--- config.mk ---
export PLATFORM = asap7
export DESIGN_NAME = weight_load_ctrl_flat
export DESIGN_NICKNAME = d
export VERILOG_FILES = /design/src/rtl/weight_load_ctrl_pkg.sv /design/src/rtl/weight_load_ctrl_if.sv /design/src/rtl/weight_load_ctrl.sv /design/src/flat_wrapper.sv
export SDC_FILE = /design/constraint.sdc
export NUM_CORES = 1
export LEC_CHECK = 0
export BUFFER_PORTS_ARGS = -buffer_cell BUFx4_ASAP7_75t_R
export CAP_MARGIN = 20
export CORE_AREA = 0.5 0.5 10.5 14.6
export CORNER = TC
export DETAILED_ROUTE_END_ITERATION = 16
export DIE_AREA = 0 0 11 15.1
export HOLD_SLACK_MARGIN = 6.0
export PLACE_DENSITY = 0.62
export SLEW_MARGIN = 20
export SYNTH_ARGS = -nofsm -noshare
export SYNTH_HDL_FRONTEND = slang
export SYNTH_SLANG_ARGS = --single-unit
export TNS_END_PERCENT = 5
--- constraint.sdc ---
# times in ps, capacitances in fF
create_clock -name clk -period 727 [get_ports clk]
set_input_delay 0 -clock clk [delete_from_list [all_inputs] [get_ports clk]]
set_output_delay 0 -clock clk [all_outputs]
set_load 1 [all_outputs]
--- src/rtl/weight_load_ctrl_pkg.sv ---
// Shared configuration for the weight load controller: widths and FSM state type.
package weight_load_ctrl_pkg;

  localparam int WL_SYS_COLS       = 3;
  localparam int WL_W_BUFFER_DEPTH = 16;
  localparam int WL_ROW_W          = $clog2(WL_W_BUFFER_DEPTH + 1);
  localparam int WL_TILE_W         = 8;

  typedef enum logic [2:0] {
    WL_IDLE,
    WL_WAIT_RDY,
    WL_READ,
    WL_DRAIN,
    WL_FIN
  } wl_state_t;

endpackage

--- src/rtl/weight_load_ctrl_if.sv ---
// Scheduler/array-facing bundle of the weight load controller.
interface weight_load_ctrl_if
  import weight_load_ctrl_pkg::*;
#(
  parameter int ROW_W  = WL_ROW_W,
  parameter int TILE_W = WL_TILE_W
);

  logic              start;
  logic [ROW_W-1:0]  num_rows;
  logic [TILE_W-1:0] num_tiles;
  logic              array_ready;
  logic              read;
  logic              busy;
  logic              tile_done;
  logic              done;
  logic              err;
  logic [TILE_W-1:0] tile_idx;

  modport master (
    output start, num_rows, num_tiles, array_ready,
    input  read, busy, tile_done, done, err, tile_idx
  );

  modport slave (
    input  start, num_rows, num_tiles, array_ready,
    output read, busy, tile_done, done, err, tile_idx
  );

endinterface

--- src/rtl/weight_load_ctrl.sv ---
// Issues per-tile read bursts into the skewed weight buffer and waits out the
// column skew so every column holds the tile before tile_done is raised.
module weight_load_ctrl
  import weight_load_ctrl_pkg::*;
#(
  parameter int COLS   = WL_SYS_COLS,
  parameter int DEPTH  = WL_W_BUFFER_DEPTH,
  parameter int ROW_W  = $clog2(DEPTH + 1),
  parameter int TILE_W = WL_TILE_W
) (
  input  logic clk,
  input  logic rst,
  weight_load_ctrl_if.slave bus
);

  localparam int DW = $clog2(COLS + 1);
  localparam int PW = ROW_W + TILE_W;

  wl_state_t         state;
  wl_state_t         state_next;
  logic [ROW_W-1:0]  rows_q;
  logic [TILE_W-1:0] tiles_q;
  logic [ROW_W-1:0]  row_cnt;
  logic [DW-1:0]     drain_cnt;
  logic [TILE_W-1:0] tile_idx;
  logic              err;

  logic [PW-1:0]     prod;
  logic              too_big;
  logic              empty_job;
  logic              more_tiles;
  logic              last_row;
  logic              last_drain;
  logic              read;
  logic              busy;
  logic              tile_done;
  logic              done;

  // The size check uses the full-width product so an oversized job can never alias to a small one.
  assign prod       = PW'(bus.num_rows) * PW'(bus.num_tiles);
  assign too_big    = prod > PW'(DEPTH);
  assign empty_job  = (bus.num_rows == '0) || (bus.num_tiles == '0);
  assign more_tiles = ({1'b0, tile_idx} + 1'b1) < {1'b0, tiles_q};

  // State register; reset wins over everything, including an in-flight burst.
  always_ff @(posedge clk) begin
    if (rst) state <= WL_IDLE;
    else     state <= state_next;
  end

  // Next-state decode and Moore-style outputs straight from the state and counters.
  always_comb begin
    state_next = state;
    read       = 1'b0;
    busy       = 1'b1;
    tile_done  = 1'b0;
    done       = 1'b0;
    last_row   = 1'b0;
    last_drain = 1'b0;
    case (state)
      WL_IDLE: begin
        busy = 1'b0;
        if (bus.start) begin
          if (too_big || empty_job) state_next = WL_FIN;
          else                      state_next = WL_WAIT_RDY;
        end
      end
      WL_WAIT_RDY: begin
        if (bus.array_ready) state_next = WL_READ;
      end
      WL_READ: begin
        read = 1'b1;
        if (row_cnt == rows_q - ROW_W'(1)) begin
          last_row   = 1'b1;
          state_next = WL_DRAIN;
        end
      end
      WL_DRAIN: begin
        if (drain_cnt == DW'(1)) begin
          last_drain = 1'b1;
          tile_done  = 1'b1;
          state_next = more_tiles ? WL_WAIT_RDY : WL_FIN;
        end
      end
      WL_FIN: begin
        busy       = 1'b0;
        done       = 1'b1;
        state_next = WL_IDLE;
      end
      default: state_next = WL_IDLE;
    endcase
  end

  // Job latches, row/drain/tile counters and the sticky error flag.
  always_ff @(posedge clk) begin
    if (rst) begin
      rows_q    <= '0;
      tiles_q   <= '0;
      row_cnt   <= '0;
      drain_cnt <= '0;
      tile_idx  <= '0;
      err       <= 1'b0;
    end else begin
      case (state)
        WL_IDLE: begin
          if (bus.start) begin
            rows_q   <= bus.num_rows;
            tiles_q  <= bus.num_tiles;
            err      <= too_big;
            row_cnt  <= '0;
            tile_idx <= '0;
          end
        end
        WL_READ: begin
          if (last_row) begin
            row_cnt   <= '0;
            drain_cnt <= DW'(COLS);
          end else begin
            row_cnt <= row_cnt + ROW_W'(1);
          end
        end
        WL_DRAIN: begin
          drain_cnt <= drain_cnt - DW'(1);
          if (last_drain) begin
            if (more_tiles) tile_idx <= tile_idx + TILE_W'(1);
            else            tile_idx <= '0;
          end
        end
        WL_FIN: tile_idx <= '0;
        default: ;
      endcase
    end
  end

  assign bus.read      = read;
  assign bus.busy      = busy;
  assign bus.tile_done = tile_done;
  assign bus.done      = done;
  assign bus.err       = err;
  assign bus.tile_idx  = tile_idx;

endmodule

--- src/flat_wrapper.sv ---
// flat-port wrapper written by rule: the top's interface ports become plain ports
module weight_load_ctrl_flat import weight_load_ctrl_pkg::*;
#(
  parameter int COLS   = WL_SYS_COLS,
  parameter int DEPTH  = WL_W_BUFFER_DEPTH,
  parameter int ROW_W  = $clog2(DEPTH + 1),
  parameter int TILE_W = WL_TILE_W
)
  (clk, rst, bus_start, bus_num_rows, bus_num_tiles, bus_array_ready, bus_read, bus_busy, bus_tile_done, bus_done, bus_err, bus_tile_idx);
  weight_load_ctrl_if #(.ROW_W(ROW_W), .TILE_W(TILE_W)) bus_i ();
  input  logic clk;
  input  logic rst;
  input wire logic [$bits(bus_i.start)-1:0] bus_start;
  input wire logic [$bits(bus_i.num_rows)-1:0] bus_num_rows;
  input wire logic [$bits(bus_i.num_tiles)-1:0] bus_num_tiles;
  input wire logic [$bits(bus_i.array_ready)-1:0] bus_array_ready;
  output wire logic [$bits(bus_i.read)-1:0] bus_read;
  output wire logic [$bits(bus_i.busy)-1:0] bus_busy;
  output wire logic [$bits(bus_i.tile_done)-1:0] bus_tile_done;
  output wire logic [$bits(bus_i.done)-1:0] bus_done;
  output wire logic [$bits(bus_i.err)-1:0] bus_err;
  output wire logic [$bits(bus_i.tile_idx)-1:0] bus_tile_idx;
  assign bus_i.start = bus_start;
  assign bus_i.num_rows = bus_num_rows;
  assign bus_i.num_tiles = bus_num_tiles;
  assign bus_i.array_ready = bus_array_ready;
  assign bus_read = bus_i.read;
  assign bus_busy = bus_i.busy;
  assign bus_tile_done = bus_i.tile_done;
  assign bus_done = bus_i.done;
  assign bus_err = bus_i.err;
  assign bus_tile_idx = bus_i.tile_idx;
  weight_load_ctrl #(.COLS(COLS), .DEPTH(DEPTH), .ROW_W(ROW_W), .TILE_W(TILE_W)) u_core (.clk(clk), .rst(rst), .bus(bus_i));
endmodule
Word-level counts from Yosys, hierarchy flattened
Cells that the tools add are included.

$add $sub $neg: 5. $mul: 1. Div/mod/pow operators: 0. Magnitude comparators: 2. Equality and inequality tests: 12. Shift-type cells: 0. Multiplexer cells: 23. Bitwise gates (word level): 0. Reductions and logical operators: 14.

Operators with widths (number): 8-bit 2-to-1 mux (3); 8-bit one-hot mux with 3 select lines (1); 3-bit 2-to-1 mux (6); 13-bit by 5-bit > comparator with 1-bit output (second input constant) (1); 5-bit by 8-bit multiplier with 13-bit output (1); 3-bit one-hot mux with 4 select lines (1); 5-bit 2-to-1 mux (2); 5-bit one-hot mux with 2 select lines (1); 8-bit by 1-bit adder with 9-bit output (second input constant) (1); 9-bit by 8-bit < comparator with 1-bit output (1); 8-bit by 1-bit adder with 8-bit output (second input constant) (1); 8-bit zero test (1); 1-bit 2-to-1 mux (7); 3-bit by 2-bit == test with 1-bit output (second input constant) (2); 2-bit by 1-bit inequality test with 1-bit output (second input constant) (3); 2-bit inequality test (second input constant) (3); 2-bit AND reduction (3); 5-bit by 1-bit adder with 5-bit output (second input constant) (1); 5-bit == test (1); 5-bit zero test (1); 5-bit by 1-bit subtractor with 5-bit output (second input constant) (1); 2-bit one-hot mux with 2 select lines (1); 4-bit AND reduction (1); 2-bit nonzero test (2); other kinds (10) (11).

Register bits: 32. Latch bits: 0. Memory bits (writable): 0. ROM bits: 0. Input port bits: 17. Output and inout port bits: 13. Word-level logic and storage cells: 64. Memories: 0.

Depth between registers and ports, before layout
Gate-level depths: netlist (run 1).

Depth in word-level cells: 6. Gate-level depth with buffers: 18. Mapped depth without buffers: 17.

Least setup slack after synthesis (run 1)
OpenSTA, ideal clock, no wires.

Path kind: input-to-reg. Start point: input bus_num_rows[3]. End point: register u_core.state[0]. Arrival time: 583.4 ps. Slack: 122.4 ps. Cell stages on the path: 18. Buffers on the path: 1. Path through: BUFx2 -> AND2x2 -> XNOR2x2 -> AND3x1 -> NOR2x1 -> FAx1 -> FAx1 -> INVx1 -> MAJx2 -> FAx1 -> INVx1 -> MAJx2 -> MAJx2 -> XNOR2x2 -> OR5x1 -> OR5x1 -> OR5x1 -> AOI211x1.

Longest elaborated chain between the ends: 6.

RTL lines: start, declared (RTL line flat_wrapper.sv:14) `input wire logic [$bits(bus_i.num_rows)-1:0] bus_num_rows;`; 5-bit by 8-bit multiplier with 13-bit output / 5-bit zero test (equally long branches) (RTL line weight_load_ctrl.sv:40, weight_load_ctrl.sv:42); 13-bit by 5-bit > comparator with 1-bit output / 1-bit logical OR (equally long branches) (RTL line weight_load_ctrl.sv:41, weight_load_ctrl.sv:42); 1-bit logical OR (*) (RTL line weight_load_ctrl.sv:64) `if (too_big || empty_job) state_next = WL_FIN;`; 3-bit 2-to-1 mux (*) (RTL line weight_load_ctrl.sv:64); 3-bit 2-to-1 mux (*) (RTL line weight_load_ctrl.sv:63) `if (bus.start) begin`; 3-bit one-hot mux with 4 select lines (*) (RTL line weight_load_ctrl.sv:60) `case (state)`; end signal, assigned (RTL line weight_load_ctrl.sv:48) `else state <= state_next;`; end, declared (RTL line weight_load_ctrl.sv:19) `wl_state_t state;`.

Mark *: on every way between the ends. The rest lies on a longest branch, timed or not. The select of a mux whose other input is x is not followed. A chain may end at the register's enable or synchronous reset.

Worst setup path after layout (run 1)
Ends and elaborated chain as after synthesis.

==> results.py, run 1 <==
metrics = {
    "layout": {
        "drive_gt1_share_pct": 42.9,
        "instances_no_fill": 540,
        "fillCellCount": 706,
        "final_util_pct": 38.3,
        "regArea_um2": 9.33,
        "nNetsFinal": 470,
        "synthToLayoutAreaGrowth_pct": 16.0,
        "n_antenna_cell": 0,
        "multiInputGateArea_um2": 33.0,
    },
    "synthesis": {
        "syn_inst": 396,
        "ys_types": 30,
        "synth_seq_cells": 32,
        "syn_nets": 431,
        "yosys_warnings": 1,
        "syn_area_per_cell_um2": 0.116,
        "synth-seq-area-share_pct": 20.3,
        "syn_area_um2": 46.0,
    },
    "cts": {
        "cts.clk_slew.worst_paths_ps": 22,
        "cts.hold.buffers_added": 23,
        "cts_resized": 0,
        "cts-root-buf": "BUFx4",
        "numCtsBuffers": 5,
        "cts_tree": "done",
        "post-cts-setup-buffers": 0,
        "htree_levels": 2,
        "cts_sinks": 32,
        "clock_path_buffers": 2,
        "clk_latency_ps": 57,
    },
    "die": {
        "die_h_um": 15.1,
        "start_util_pct": 33.0,
        "pin_count": 30,
        "rows": 52,
        "core-area_um2": 140,
        "die_area_um2": 166,
        "fp.dieW_um": 11,
    },
    "critical_path": {
        "cp_max_fo": 13,
        "cpMaxStageDelayCell": "FAx1",
        "path_cells": "BUFx2 -> BUFx4 -> AND2x2 -> XNOR2x2 -> AND3x1 -> NOR2x1 -> FAx1 -> FAx1 -> INVx1 -> MAJx2 -> FAx1 -> INVx1 -> MAJx2 -> MAJx2 -> XNOR2x2 -> OR5x1 -> OR5x1 -> OR5x1 -> AOI211x1",
        "endpoint_kind": "flip-flop",
        "critPathMaxStageDelay_ps": 69,
        "startpoint_type": "primary input",
        "path_class": "in -> reg",
        "worst_ep_required_time_ps": 768,
        "crit_arrival_ps": 643,
    },
    "min_path": {
        "min_path_type": "in -> reg",
    },
    "power_and_ir_drop": {
        "switching_share_pct": 39.0,
        "pwr-share-comb_pct": 56.3,
        "pwr-share-seq_pct": 28.0,
        "leakagePower_nw": 45.0,
        "intPower_w": 0.000192,
        "vdd_drop_max_v": 0.00188,
        "clkPwrFrac_pct": 15.7,
        "p_sw_w": 0.000123,
        "powerDensity_nw_per_um2": 5890,
    },
    "sta": {
        "tightest_slew_ps": 239,
        "finalSetupViolCount": 0,
        "layout_min_cycle_time_ps": 602,
        "max_freq_mhz": 1660,
        "drv_slew": 0,
        "rsz0062_at_grt": "false",
        "fin_crit_sh_pct": 82.8,
        "hold_violations": 0,
        "setup_slack_ps": 125,
        "skew_ps": 4.04,
        "relSlewSlack_pct": 25.4,
        "setup_tns_ps": 0,
    },
    "global_routing": {
        "grt_usage_pct": 6.94,
        "first_global_vias": 3423,
        "grt_max_degree": 29,
        "grt_pass1_wl_mm": 1.51,
        "grt-ovfl-total": 0,
    },
    "place": {
        "numPortBuffers": 29,
        "hpwl_um": 699,
        "post-place-ws_ps": 81.2,
        "gp_congestion": 0.517,
        "dp.cells": 509,
    },
    "route": {
        "detail-route-antenna-nets": 0,
        "top_layer_used": "M5",
        "num_vias": 3447,
        "routed_wirelength_um": 888,
        "wl_per_cell_um": 1.64,
        "viasPerCell": 6.38,
        "dr_wl_m4_um": 34,
        "drc_errors": 0,
        "wl_m3_um": 507,
        "firstDrtPassIters": 2,
        "m2Wirelength_um": 317,
        "drtIter0Drc": 101,
    },
    "flow_run": {
        "maxCapViolCount": 0,
    },
    "outcome": {
        "status": "finished, final reports clean",
    },
}
[final timing paths]
check | start | to | slack, ps | cells after the start
min reg2reg | u_core.bus.err | u_core.bus.err | 72 | 2
min | bus_num_tiles[7] | u_core.tiles_q[7] | 7 | 3
max | bus_num_rows[3] | u_core.state[0] | 125 | 19
max reg2reg | u_core.bus.tile_idx[1] | u_core.bus.tile_idx[0] | 348 | 8
[layer usage]
layer,global-route usage [%],vias to the layer above
M3,16.0,114
M5,2.52,0
M1,-,1380
M4,1.01,35
M2,13.7,1918
M7,0,-
M6,0,0
[flip-flops by register name, summed over array words and instances, names as in the netlist]
| signal | cells |
|---|---|
| u_core.bus.err | 1 |
| u_core.bus.tile_idx | 8 |
| u_core.drain_cnt | 2 |
| u_core.row_cnt | 5 |
| u_core.rows_q | 5 |
| u_core.state | 3 |
| u_core.tiles_q | 8 |
[layout by cell type, fill, tap and decap left out, types with 16 or more instances in the layout]
master,instances
INVx1,52
AND2x2,43
BUFx4,34
DFFHQNx1,32
NAND2x1,29
BUFx2,24
XNOR2x2,22
FAx1,18
OA211x2,17
OA21x2,16
[Yosys cell counts]
cell type  instances  share of area, %
AND2x2            43               8.2
AND3x1            15               2.8
AND4x1             7               1.6
AND5x1             1              0.25
AO211x2            2               1.0
AO21x1            13               2.5
AO221x1            3              0.95
AO22x1             2              0.57
AO32x1             5               1.3
AOI211x1           1              0.38
AOI21x1           14               3.5
BUFx2             20               3.2
DFFHQNx1          32                20
FAx1              18               8.0
INVx1             52               4.9
MAJx2             11               3.1
NAND2x1           29               5.5
NOR2x1            12               2.3
OA211x2           17               4.3
OA21x2            16               3.5
OAI21x1            7               1.8
OAI22x1            1              0.32
OR2x2             10               1.9
OR3x1             15               2.8
OR3x2              1              0.22
OR4x1             14               3.1
OR5x1              6               1.5
XNOR2x1            2              0.76
XNOR2x2           22               7.7
XOR2x2             5               1.7
[worst max-delay path, delay by kind of cell]
family / cells / cell delay (ps)
AO/OA/AOI/OAI: 1 / 15
AND/OR/NAND/NOR: 6 / 232
XOR/XNOR: 2 / 58
buffers and inverters: 4 / 83
adder cells (fa/ha/maj): 6 / 248
[per-stage QoR]
step	hold slack (ps)	total power, W	instance area (um^2)
after detailed placement	31.4	0.000266	50.6
after global routing	6.25	0.000327	53.4
after CTS	6.37	0.000316	53.4
after floorplan	19.4	0.000243	46.0
final	7.09	0.000315	53.4
after global placement	31.2	0.000265	50.6
[layout make-up]
| cell class | count | share of cell area [%] |
|---|---|---|
| flip-flops and latches | 32 | 17.5 |
| inverters | 52 | 4.26 |
| clock buffers | 8 | 2.13 |
| well taps | 104 | 5.68 |
| multi-input cells | 292 | 61.8 |
| repair buffers | 52 | 8.68 |
[power by group through the flow]
stage,clock network (W),registers [W],logic [W]
finish,0.0000492,0.0000882,0.000177
global route,0.0000510,0.0000895,0.000186
CTS,0.0000499,0.0000882,0.000178
detailed placement,0,0.0000904,0.000175
global placement,0,0.0000905,0.000174
floorplan,0,0.0000868,0.000156
[logic make-up after synthesis]
| kind of cell | after synthesis | synth area share [%] |
|---|---|---|
| AO/OA/AOI/OAI | 81 | 20.1 |
| XOR/XNOR | 29 | 10.2 |
| adder cells (fa/ha/maj) | 29 | 11.1 |
| buffers and inverters | 72 | 8.11 |
| flip-flops | 32 | 20.3 |
| AND/OR/NAND/NOR | 153 | 30.2 |
No activity file was read; power rests on OpenSTA's default activity.
==> run 2, diff against run 1 <==
- ABC_AREA: unset -> 1
- CORE_AREA: 0.5 0.5 10.5 14.6 -> 0.5 0.5 10.7 14.9
- DIE_AREA: 0 0 11 15.1 -> 0 0 11.2 15.4
- PLACE_DENSITY: 0.62 -> 0.63
- clock period: 727 -> 540 ps (I/O delays scaled with it)
==> run 2 against run 1 <==
Against the previous run:
- setup slack worse by 98 ps
- via count fell by 6.4%
- synthesized area is 3.8% higher
- global-route usage is 0.59 points lower
- sequential share of layout area shrank 0.70 points
- critical path type unchanged
- highest routed layer unchanged
==> results.py, run 2 <==
metrics = {
    "outcome": {
        "status": "finished, final reports clean",
    },
    "cts": {
        "numCtsBuffers": 5,
        "post-cts-setup-buffers": 0,
        "clk_latency_ps": 55,
        "cts_resized": 0,
        "clock_path_buffers": 2,
        "cts_tree": "done",
        "cts-root-buf": "BUFx4",
        "cts_sinks": 32,
        "cts.clk_slew.worst_paths_ps": 20,
        "cts.hold.buffers_added": 20,
        "htree_levels": 2,
    },
    "layout": {
        "nNetsFinal": 494,
        "drive_gt1_share_pct": 40.9,
        "synthToLayoutAreaGrowth_pct": 16.4,
        "largestRegisters": "u_core.bus.tile_idx x8, u_core.tiles_q x8",
        "fillCellCount": 772,
        "mostFrequentLayoutCells": "INVx1 (61), NAND2x1 (47), AND2x2 (38)",
        "n_antenna_cell": 0,
        "final_common_cell": "INVx1",
        "instances_no_fill": 566,
    },
    "critical_path": {
        "critical-path-top-delay-family": "adder cells",
        "path_cells": "BUFx2 -> BUFx4 -> BUFx3 -> AND2x2 -> XOR2x2 -> XOR2x2 -> FAx1 -> INVx1 -> FAx1 -> FAx1 -> NOR2x1 -> OAI21x1 -> AND3x1 -> OR2x2 -> AOI21x1 -> NAND3x2 -> NOR2x2 -> INVx2 -> OAI21x1 -> AOI21x1",
        "endpoint_kind": "flip-flop",
        "path_class": "in -> reg",
        "cp_max_fo": 9,
        "cpMaxStageDelayCell": "FAx1",
        "crit_buf_inv": 5,
        "worst_ep_required_time_ps": 582,
        "crit_arrival_ps": 555,
        "critPathMaxStageDelay_ps": 99,
        "startpoint_type": "primary input",
        "critPathMostFrequentCell": "FAx1",
    },
    "sta": {
        "setup_slack_ps": 27.0,
        "hold-worst-slack_ps": 7.88,
        "layout_min_cycle_time_ps": 513,
        "hold_violations": 0,
        "finalSetupViolCount": 0,
        "setup_tns_ps": 0,
        "max_freq_mhz": 1950,
        "rsz0062_at_grt": "false",
        "tightest_slew_ps": 134,
        "drv_slew": 0,
        "skew_ps": 3.39,
        "relSlewSlack_pct": 58.2,
        "fin_crit_sh_pct": 95.0,
    },
    "route": {
        "viasPerCell": 5.70,
        "firstDrtPassIters": 3,
        "dr_wl_m4_um": 30,
        "routed_wirelength_um": 832,
        "drtIter0Drc": 56,
        "drc_errors": 0,
        "wl_per_cell_um": 1.47,
        "wl_m3_um": 501,
        "detail-route-antenna-nets": 0,
        "num_vias": 3225,
        "m2Wirelength_um": 280,
    },
    "power_and_ir_drop": {
        "pwr-share-comb_pct": 63.2,
        "pwr-share-seq_pct": 25.7,
        "p_sw_w": 0.000187,
        "switching_share_pct": 43.5,
        "vdd_drop_max_v": 0.00301,
        "leakagePower_nw": 45.4,
        "clkPwrFrac_pct": 11.1,
        "powerDensity_nw_per_um2": 7750,
        "intPower_w": 0.000244,
    },
    "global_routing": {
        "grt_usage_pct": 6.35,
        "grt_pass1_wl_mm": 1.44,
        "grt-ovfl-total": 0,
        "grt_max_degree": 21,
        "first_global_vias": 3318,
    },
    "die": {
        "rows": 53,
        "core-area_um2": 145,
        "die_area_um2": 172,
        "start_util_pct": 32.9,
        "pin_count": 30,
        "die_h_um": 15.4,
        "fp.dieW_um": 11.2,
    },
    "synthesis": {
        "syn_area_um2": 47.8,
        "synth-seq-area-share_pct": 19.5,
        "synthTopCellsByArea": "DFFHQNx1 (20%), NAND2x1 (8.6%), XOR2x2 (7.7%), FAx1 (7.7%), AND2x2 (7.0%)",
        "synth_top_area_share_pct": 19.5,
        "syn_inst": 408,
        "yosys_warnings": 1,
        "async_flop_share_pct": 0,
        "ys_top_cells_by_count": "INVx1 (61), NAND2x1 (47), AND2x2 (38)",
        "ys_types": 34,
        "yosysTopAreaCell": "DFFHQNx1",
        "synth_seq_cells": 32,
        "yosysMostFrequentCell": "INVx1",
        "syn_area_per_cell_um2": 0.117,
        "ys_dominant_reg_cell": "DFFHQNx1",
        "syn_nets": 443,
    },
    "place": {
        "gp_congestion": 0.520,
        "hpwl_um": 694,
        "dp.cells": 538,
        "post-place-ws_ps": -19.1,
        "numPortBuffers": 29,
    },
    "min_path": {
        "min_path_type": "in -> reg",
    },
    "flow_run": {
        "maxCapViolCount": 0,
    },
}
## run 2: cell count changes after synthesis, moves of 10 or more
cell and delta:
XOR2x2 +18, OAI21x1 +11, OA211x2 -13, OR3x1 -11, NAND3x1 +11, XNOR2x2 -17
NOR2x1 +17, OR4x1 -11, NAND2x1 +18, OA21x2 +10
## run 2: power by group through the flow
stage / sequential (W) / clock (W) / combinational, W
after floorplan: 0.000112 / 0 / 0.000240
after global placement: 0.000114 / 0 / 0.000269
after detailed placement: 0.000114 / 0 / 0.000271
after CTS: 0.000111 / 0.0000486 / 0.000275
after global routing: 0.000112 / 0.0000504 / 0.000288
final: 0.000111 / 0.0000478 / 0.000272
## run 2: path summary, 6_finish.rpt
kind | slack [ps] | cells after the start | endpoint | from
worst max-delay path | 27 | 20 | u_core.state[2] | bus_num_rows[3]
worst min-delay path | 8 | 3 | u_core.tiles_q[3] | bus_num_tiles[3]
worst max register to register | 194 | 12 | u_core.bus.tile_idx[2] | u_core.bus.tile_idx[0]
worst min register to register | 54 | 1 | u_core.tiles_q[0] | u_core.tiles_q[0]
## run 2: cells by family after synthesis
| group | Yosys count | share of synthesized area, % |
|---|---|---|
| adders and majority gates | 20 | 8.24 |
| AOI/OAI and AO/OA | 77 | 17.4 |
| buffers and inverters | 82 | 9.03 |
| xor gates and xnor gates | 33 | 11.2 |
| and+or+nand+nor | 164 | 34.6 |
| DFF | 32 | 19.5 |
## run 2: area by class of cell
class                   count  area (um^2)  share of cell area, %
repair buffers             58         5.21                   9.36
clock buffers               8        0.773                   1.39
flip-flops and latches     32         9.33                   16.8
inverters                  68         3.08                   5.53
multi-input cells         294         34.1                   61.4
well taps                 106         3.09                   5.56
## run 2: stage by stage
| step | util [%] | instance area, um^2 | total power, W |
|---|---|---|---|
| 2_1_floorplan | - | 47.8 | 0.000352 |
| 3_3_place_gp | 36.8 | 53.4 | 0.000383 |
| 3_5_place_dp | 36.8 | 53.4 | 0.000385 |
| 4_1_cts | 38.3 | 55.6 | 0.000434 |
| 5_1_grt | 38.3 | 55.6 | 0.000450 |
| 6_report | 38.3 | 55.6 | 0.000431 |
## run 2: worst min-delay path, cell delays in order
cell and delay (ps):
BUFx2 15, BUFx4 28, OA211x2 32
## run 2: metal layers
metal  part of all wire, %  GRT usage [%]
M2                      34           12.0
M3                      60           15.5
M4                     3.6          0.684
M5                     2.4           1.89
M6                       0              0
M7                       0              0
==> run 3, diff against run 2 <==
- PLACE_DENSITY: 0.63 -> 0.57
==> run 3 against run 2 <==
Against the previous run:
- global-route usage rose by 0.073 points
- critical path type unchanged
- largest power group unchanged
- sequential cell count did not move
- final area rose by 0.47%
- register-to-register slack barely moved
- highest routed layer unchanged
- utilization rose by 0.18 points
- fmax rose by 4.0%
- hold slack improved by 0.075 ps
==> results.py, run 3 (synthesized netlist as in run 2, its figures left out) <==
metrics = {
    "sta": {
        "skew_ps": 2.73,
        "fin_crit_sh_pct": 91.4,
        "hold_violations": 0,
        "setup_slack_ps": 46.6,
        "finalSetupViolCount": 0,
        "max_freq_mhz": 2030,
        "rsz0062_at_grt": "false",
        "layout_min_cycle_time_ps": 493,
        "tightest_slew_ps": 132,
        "relSlewSlack_pct": 58.8,
        "drv_slew": 0,
    },
    "power_and_ir_drop": {
        "switching_share_pct": 43.2,
        "vdd_drop_max_v": 0.00309,
        "clkPwrFrac_pct": 11.0,
        "leakagePower_nw": 45.8,
        "powerDensity_nw_per_um2": 7710,
        "pwr-share-seq_pct": 25.6,
        "p_sw_w": 0.000186,
        "pwr-share-comb_pct": 63.4,
        "power_w": 0.000431,
        "intPower_w": 0.000245,
    },
    "critical_path": {
        "path_class": "in -> reg",
        "worst_ep_required_time_ps": 582,
        "startpoint_type": "primary input",
        "crit_arrival_ps": 536,
        "cp_max_fo": 4,
        "endpoint_kind": "flip-flop",
    },
    "route": {
        "num_vias": 3153,
        "firstDrtPassIters": 4,
        "drtIter0Drc": 65,
        "routed_wirelength_um": 833,
        "detail-route-antenna-nets": 0,
        "wl_per_cell_um": 1.46,
        "viasPerCell": 5.54,
        "drc_errors": 0,
    },
    "place": {
        "post-place-ws_ps": -2.38,
        "dp.cells": 541,
        "numPortBuffers": 29,
        "placed_cell_area_um2": 53.7,
        "hpwl_um": 688,
        "gp_congestion": 0.490,
    },
    "global_routing": {
        "grt_pass1_wl_mm": 1.43,
        "grt-ovfl-total": 0,
        "first_global_vias": 3291,
        "grt_max_degree": 21,
        "grt_usage_pct": 6.42,
    },
    "flow_run": {
        "maxCapViolCount": 0,
    },
    "die": {
        "rows": 53,
        "start_util_pct": 32.9,
        "die_area_um2": 172,
        "fp.dieW_um": 11.2,
        "core-area_um2": 145,
        "pin_count": 30,
        "die_h_um": 15.4,
    },
    "layout": {
        "instances_no_fill": 569,
        "final_common_cell": "INVx1",
        "synthToLayoutAreaGrowth_pct": 16.9,
        "n_antenna_cell": 0,
        "final_util_pct": 38.5,
        "nNetsFinal": 497,
        "largestRegisters": "u_core.bus.tile_idx x8, u_core.tiles_q x8",
        "multiInputGateArea_um2": 34.1,
        "mostFrequentLayoutCells": "INVx1 (61), NAND2x1 (47), AND2x2 (38)",
        "regArea_um2": 9.33,
        "drive_gt1_share_pct": 41.3,
        "fillCellCount": 776,
        "fin_area_um2": 55.9,
    },
    "cts": {
        "htree_levels": 2,
        "post-cts-setup-buffers": 0,
        "numCtsBuffers": 5,
        "cts-root-buf": "BUFx4",
        "clk_latency_ps": 54,
        "clock_path_buffers": 2,
        "cts_tree": "done",
        "cts_sinks": 32,
        "cts.clk_slew.worst_paths_ps": 20,
    },
    "outcome": {
        "status": "finished, final reports clean",
    },
    "min_path": {
        "min_path_type": "in -> reg",
    },
}
==> run 3: changes by cell type in the layout (fill, tap and decap cells not counted) <==
cell and change:
BUFx3 +3
==> run 3: what timing repair did <==
| action | in CTS | in global routing |
|---|---|---|
| endpoints found under the hold margin | 23 | 1 |
| gates resized for setup | 0 | 0 |
| hold buffers | 19 | 1 |
==> run 3: worst max-delay path, stage by stage <==
cell	delay [ps]
BUFx2	15
BUFx4	28
AND2x2	26
FAx1	39
INVx1	19
FAx1	39
INVx1	20
FAx1	90
MAJx2	47
FAx1	32
NOR2x1	26
OAI21x1	21
AND3x1	27
OR2x2	20
AOI21x1	15
NAND3x2	17
NOR2x2	17
INVx2	11
OAI21x1	11
AOI21x1	13
==> run 3: power by group through the flow <==
stage | combinational [W] | clock [W] | sequential, W
2_1_floorplan | 0.000240 | 0 | 0.000112
3_3_place_gp | 0.000271 | 0 | 0.000114
3_5_place_dp | 0.000272 | 0 | 0.000114
4_1_cts | 0.000275 | 0.0000486 | 0.000111
5_1_grt | 0.000289 | 0.0000504 | 0.000112
6_report | 0.000273 | 0.0000474 | 0.000110
==> run 3: final timing paths <==
path	startpoint	end	slack, ps	cells past startpoint
worst max-delay path	bus_num_rows[3]	u_core.state[2]	47	20
worst min-delay path	rst	u_core.state[0]	8	5
worst max register to register	u_core.bus.tile_idx[0]	u_core.bus.tile_idx[4]	196	12
worst min register to register	u_core.tiles_q[0]	u_core.tiles_q[0]	54	1
==> run 3: metrics by stage <==
step | hold slack, ps | setup TNS [ps]
2_1_floorplan | 9.23 | 0
3_3_place_gp | 35.2 | 0
3_5_place_dp | 35.6 | -2.38
4_1_cts | 6.37 | 0
5_1_grt | 7.82 | 0
6_report | 7.96 | 0
==> run 3: cell type report <==
| type | instances | share of cell area, % |
|---|---|---|
| sequential | 32 | 16.7 |
| tap | 106 | 5.53 |
| timing repair buffer | 61 | 9.78 |
| clock buffer | 8 | 1.38 |
| multi-input combinational | 294 | 61.1 |
| inverter | 68 | 5.50 |
==> run 3: metal layers <==
| metal | vias to the layer above | routed length (um) | global-route usage (%) |
|---|---|---|---|
| M5 | 0 | 18 | 1.86 |
| M2 | 1726 | 283 | 11.8 |
| M7 | - | 0 | 0 |
| M6 | 0 | 0 | 0 |
| M3 | 71 | 505 | 15.8 |
| M1 | 1333 | - | - |
| M4 | 23 | 27 | 0.873 |
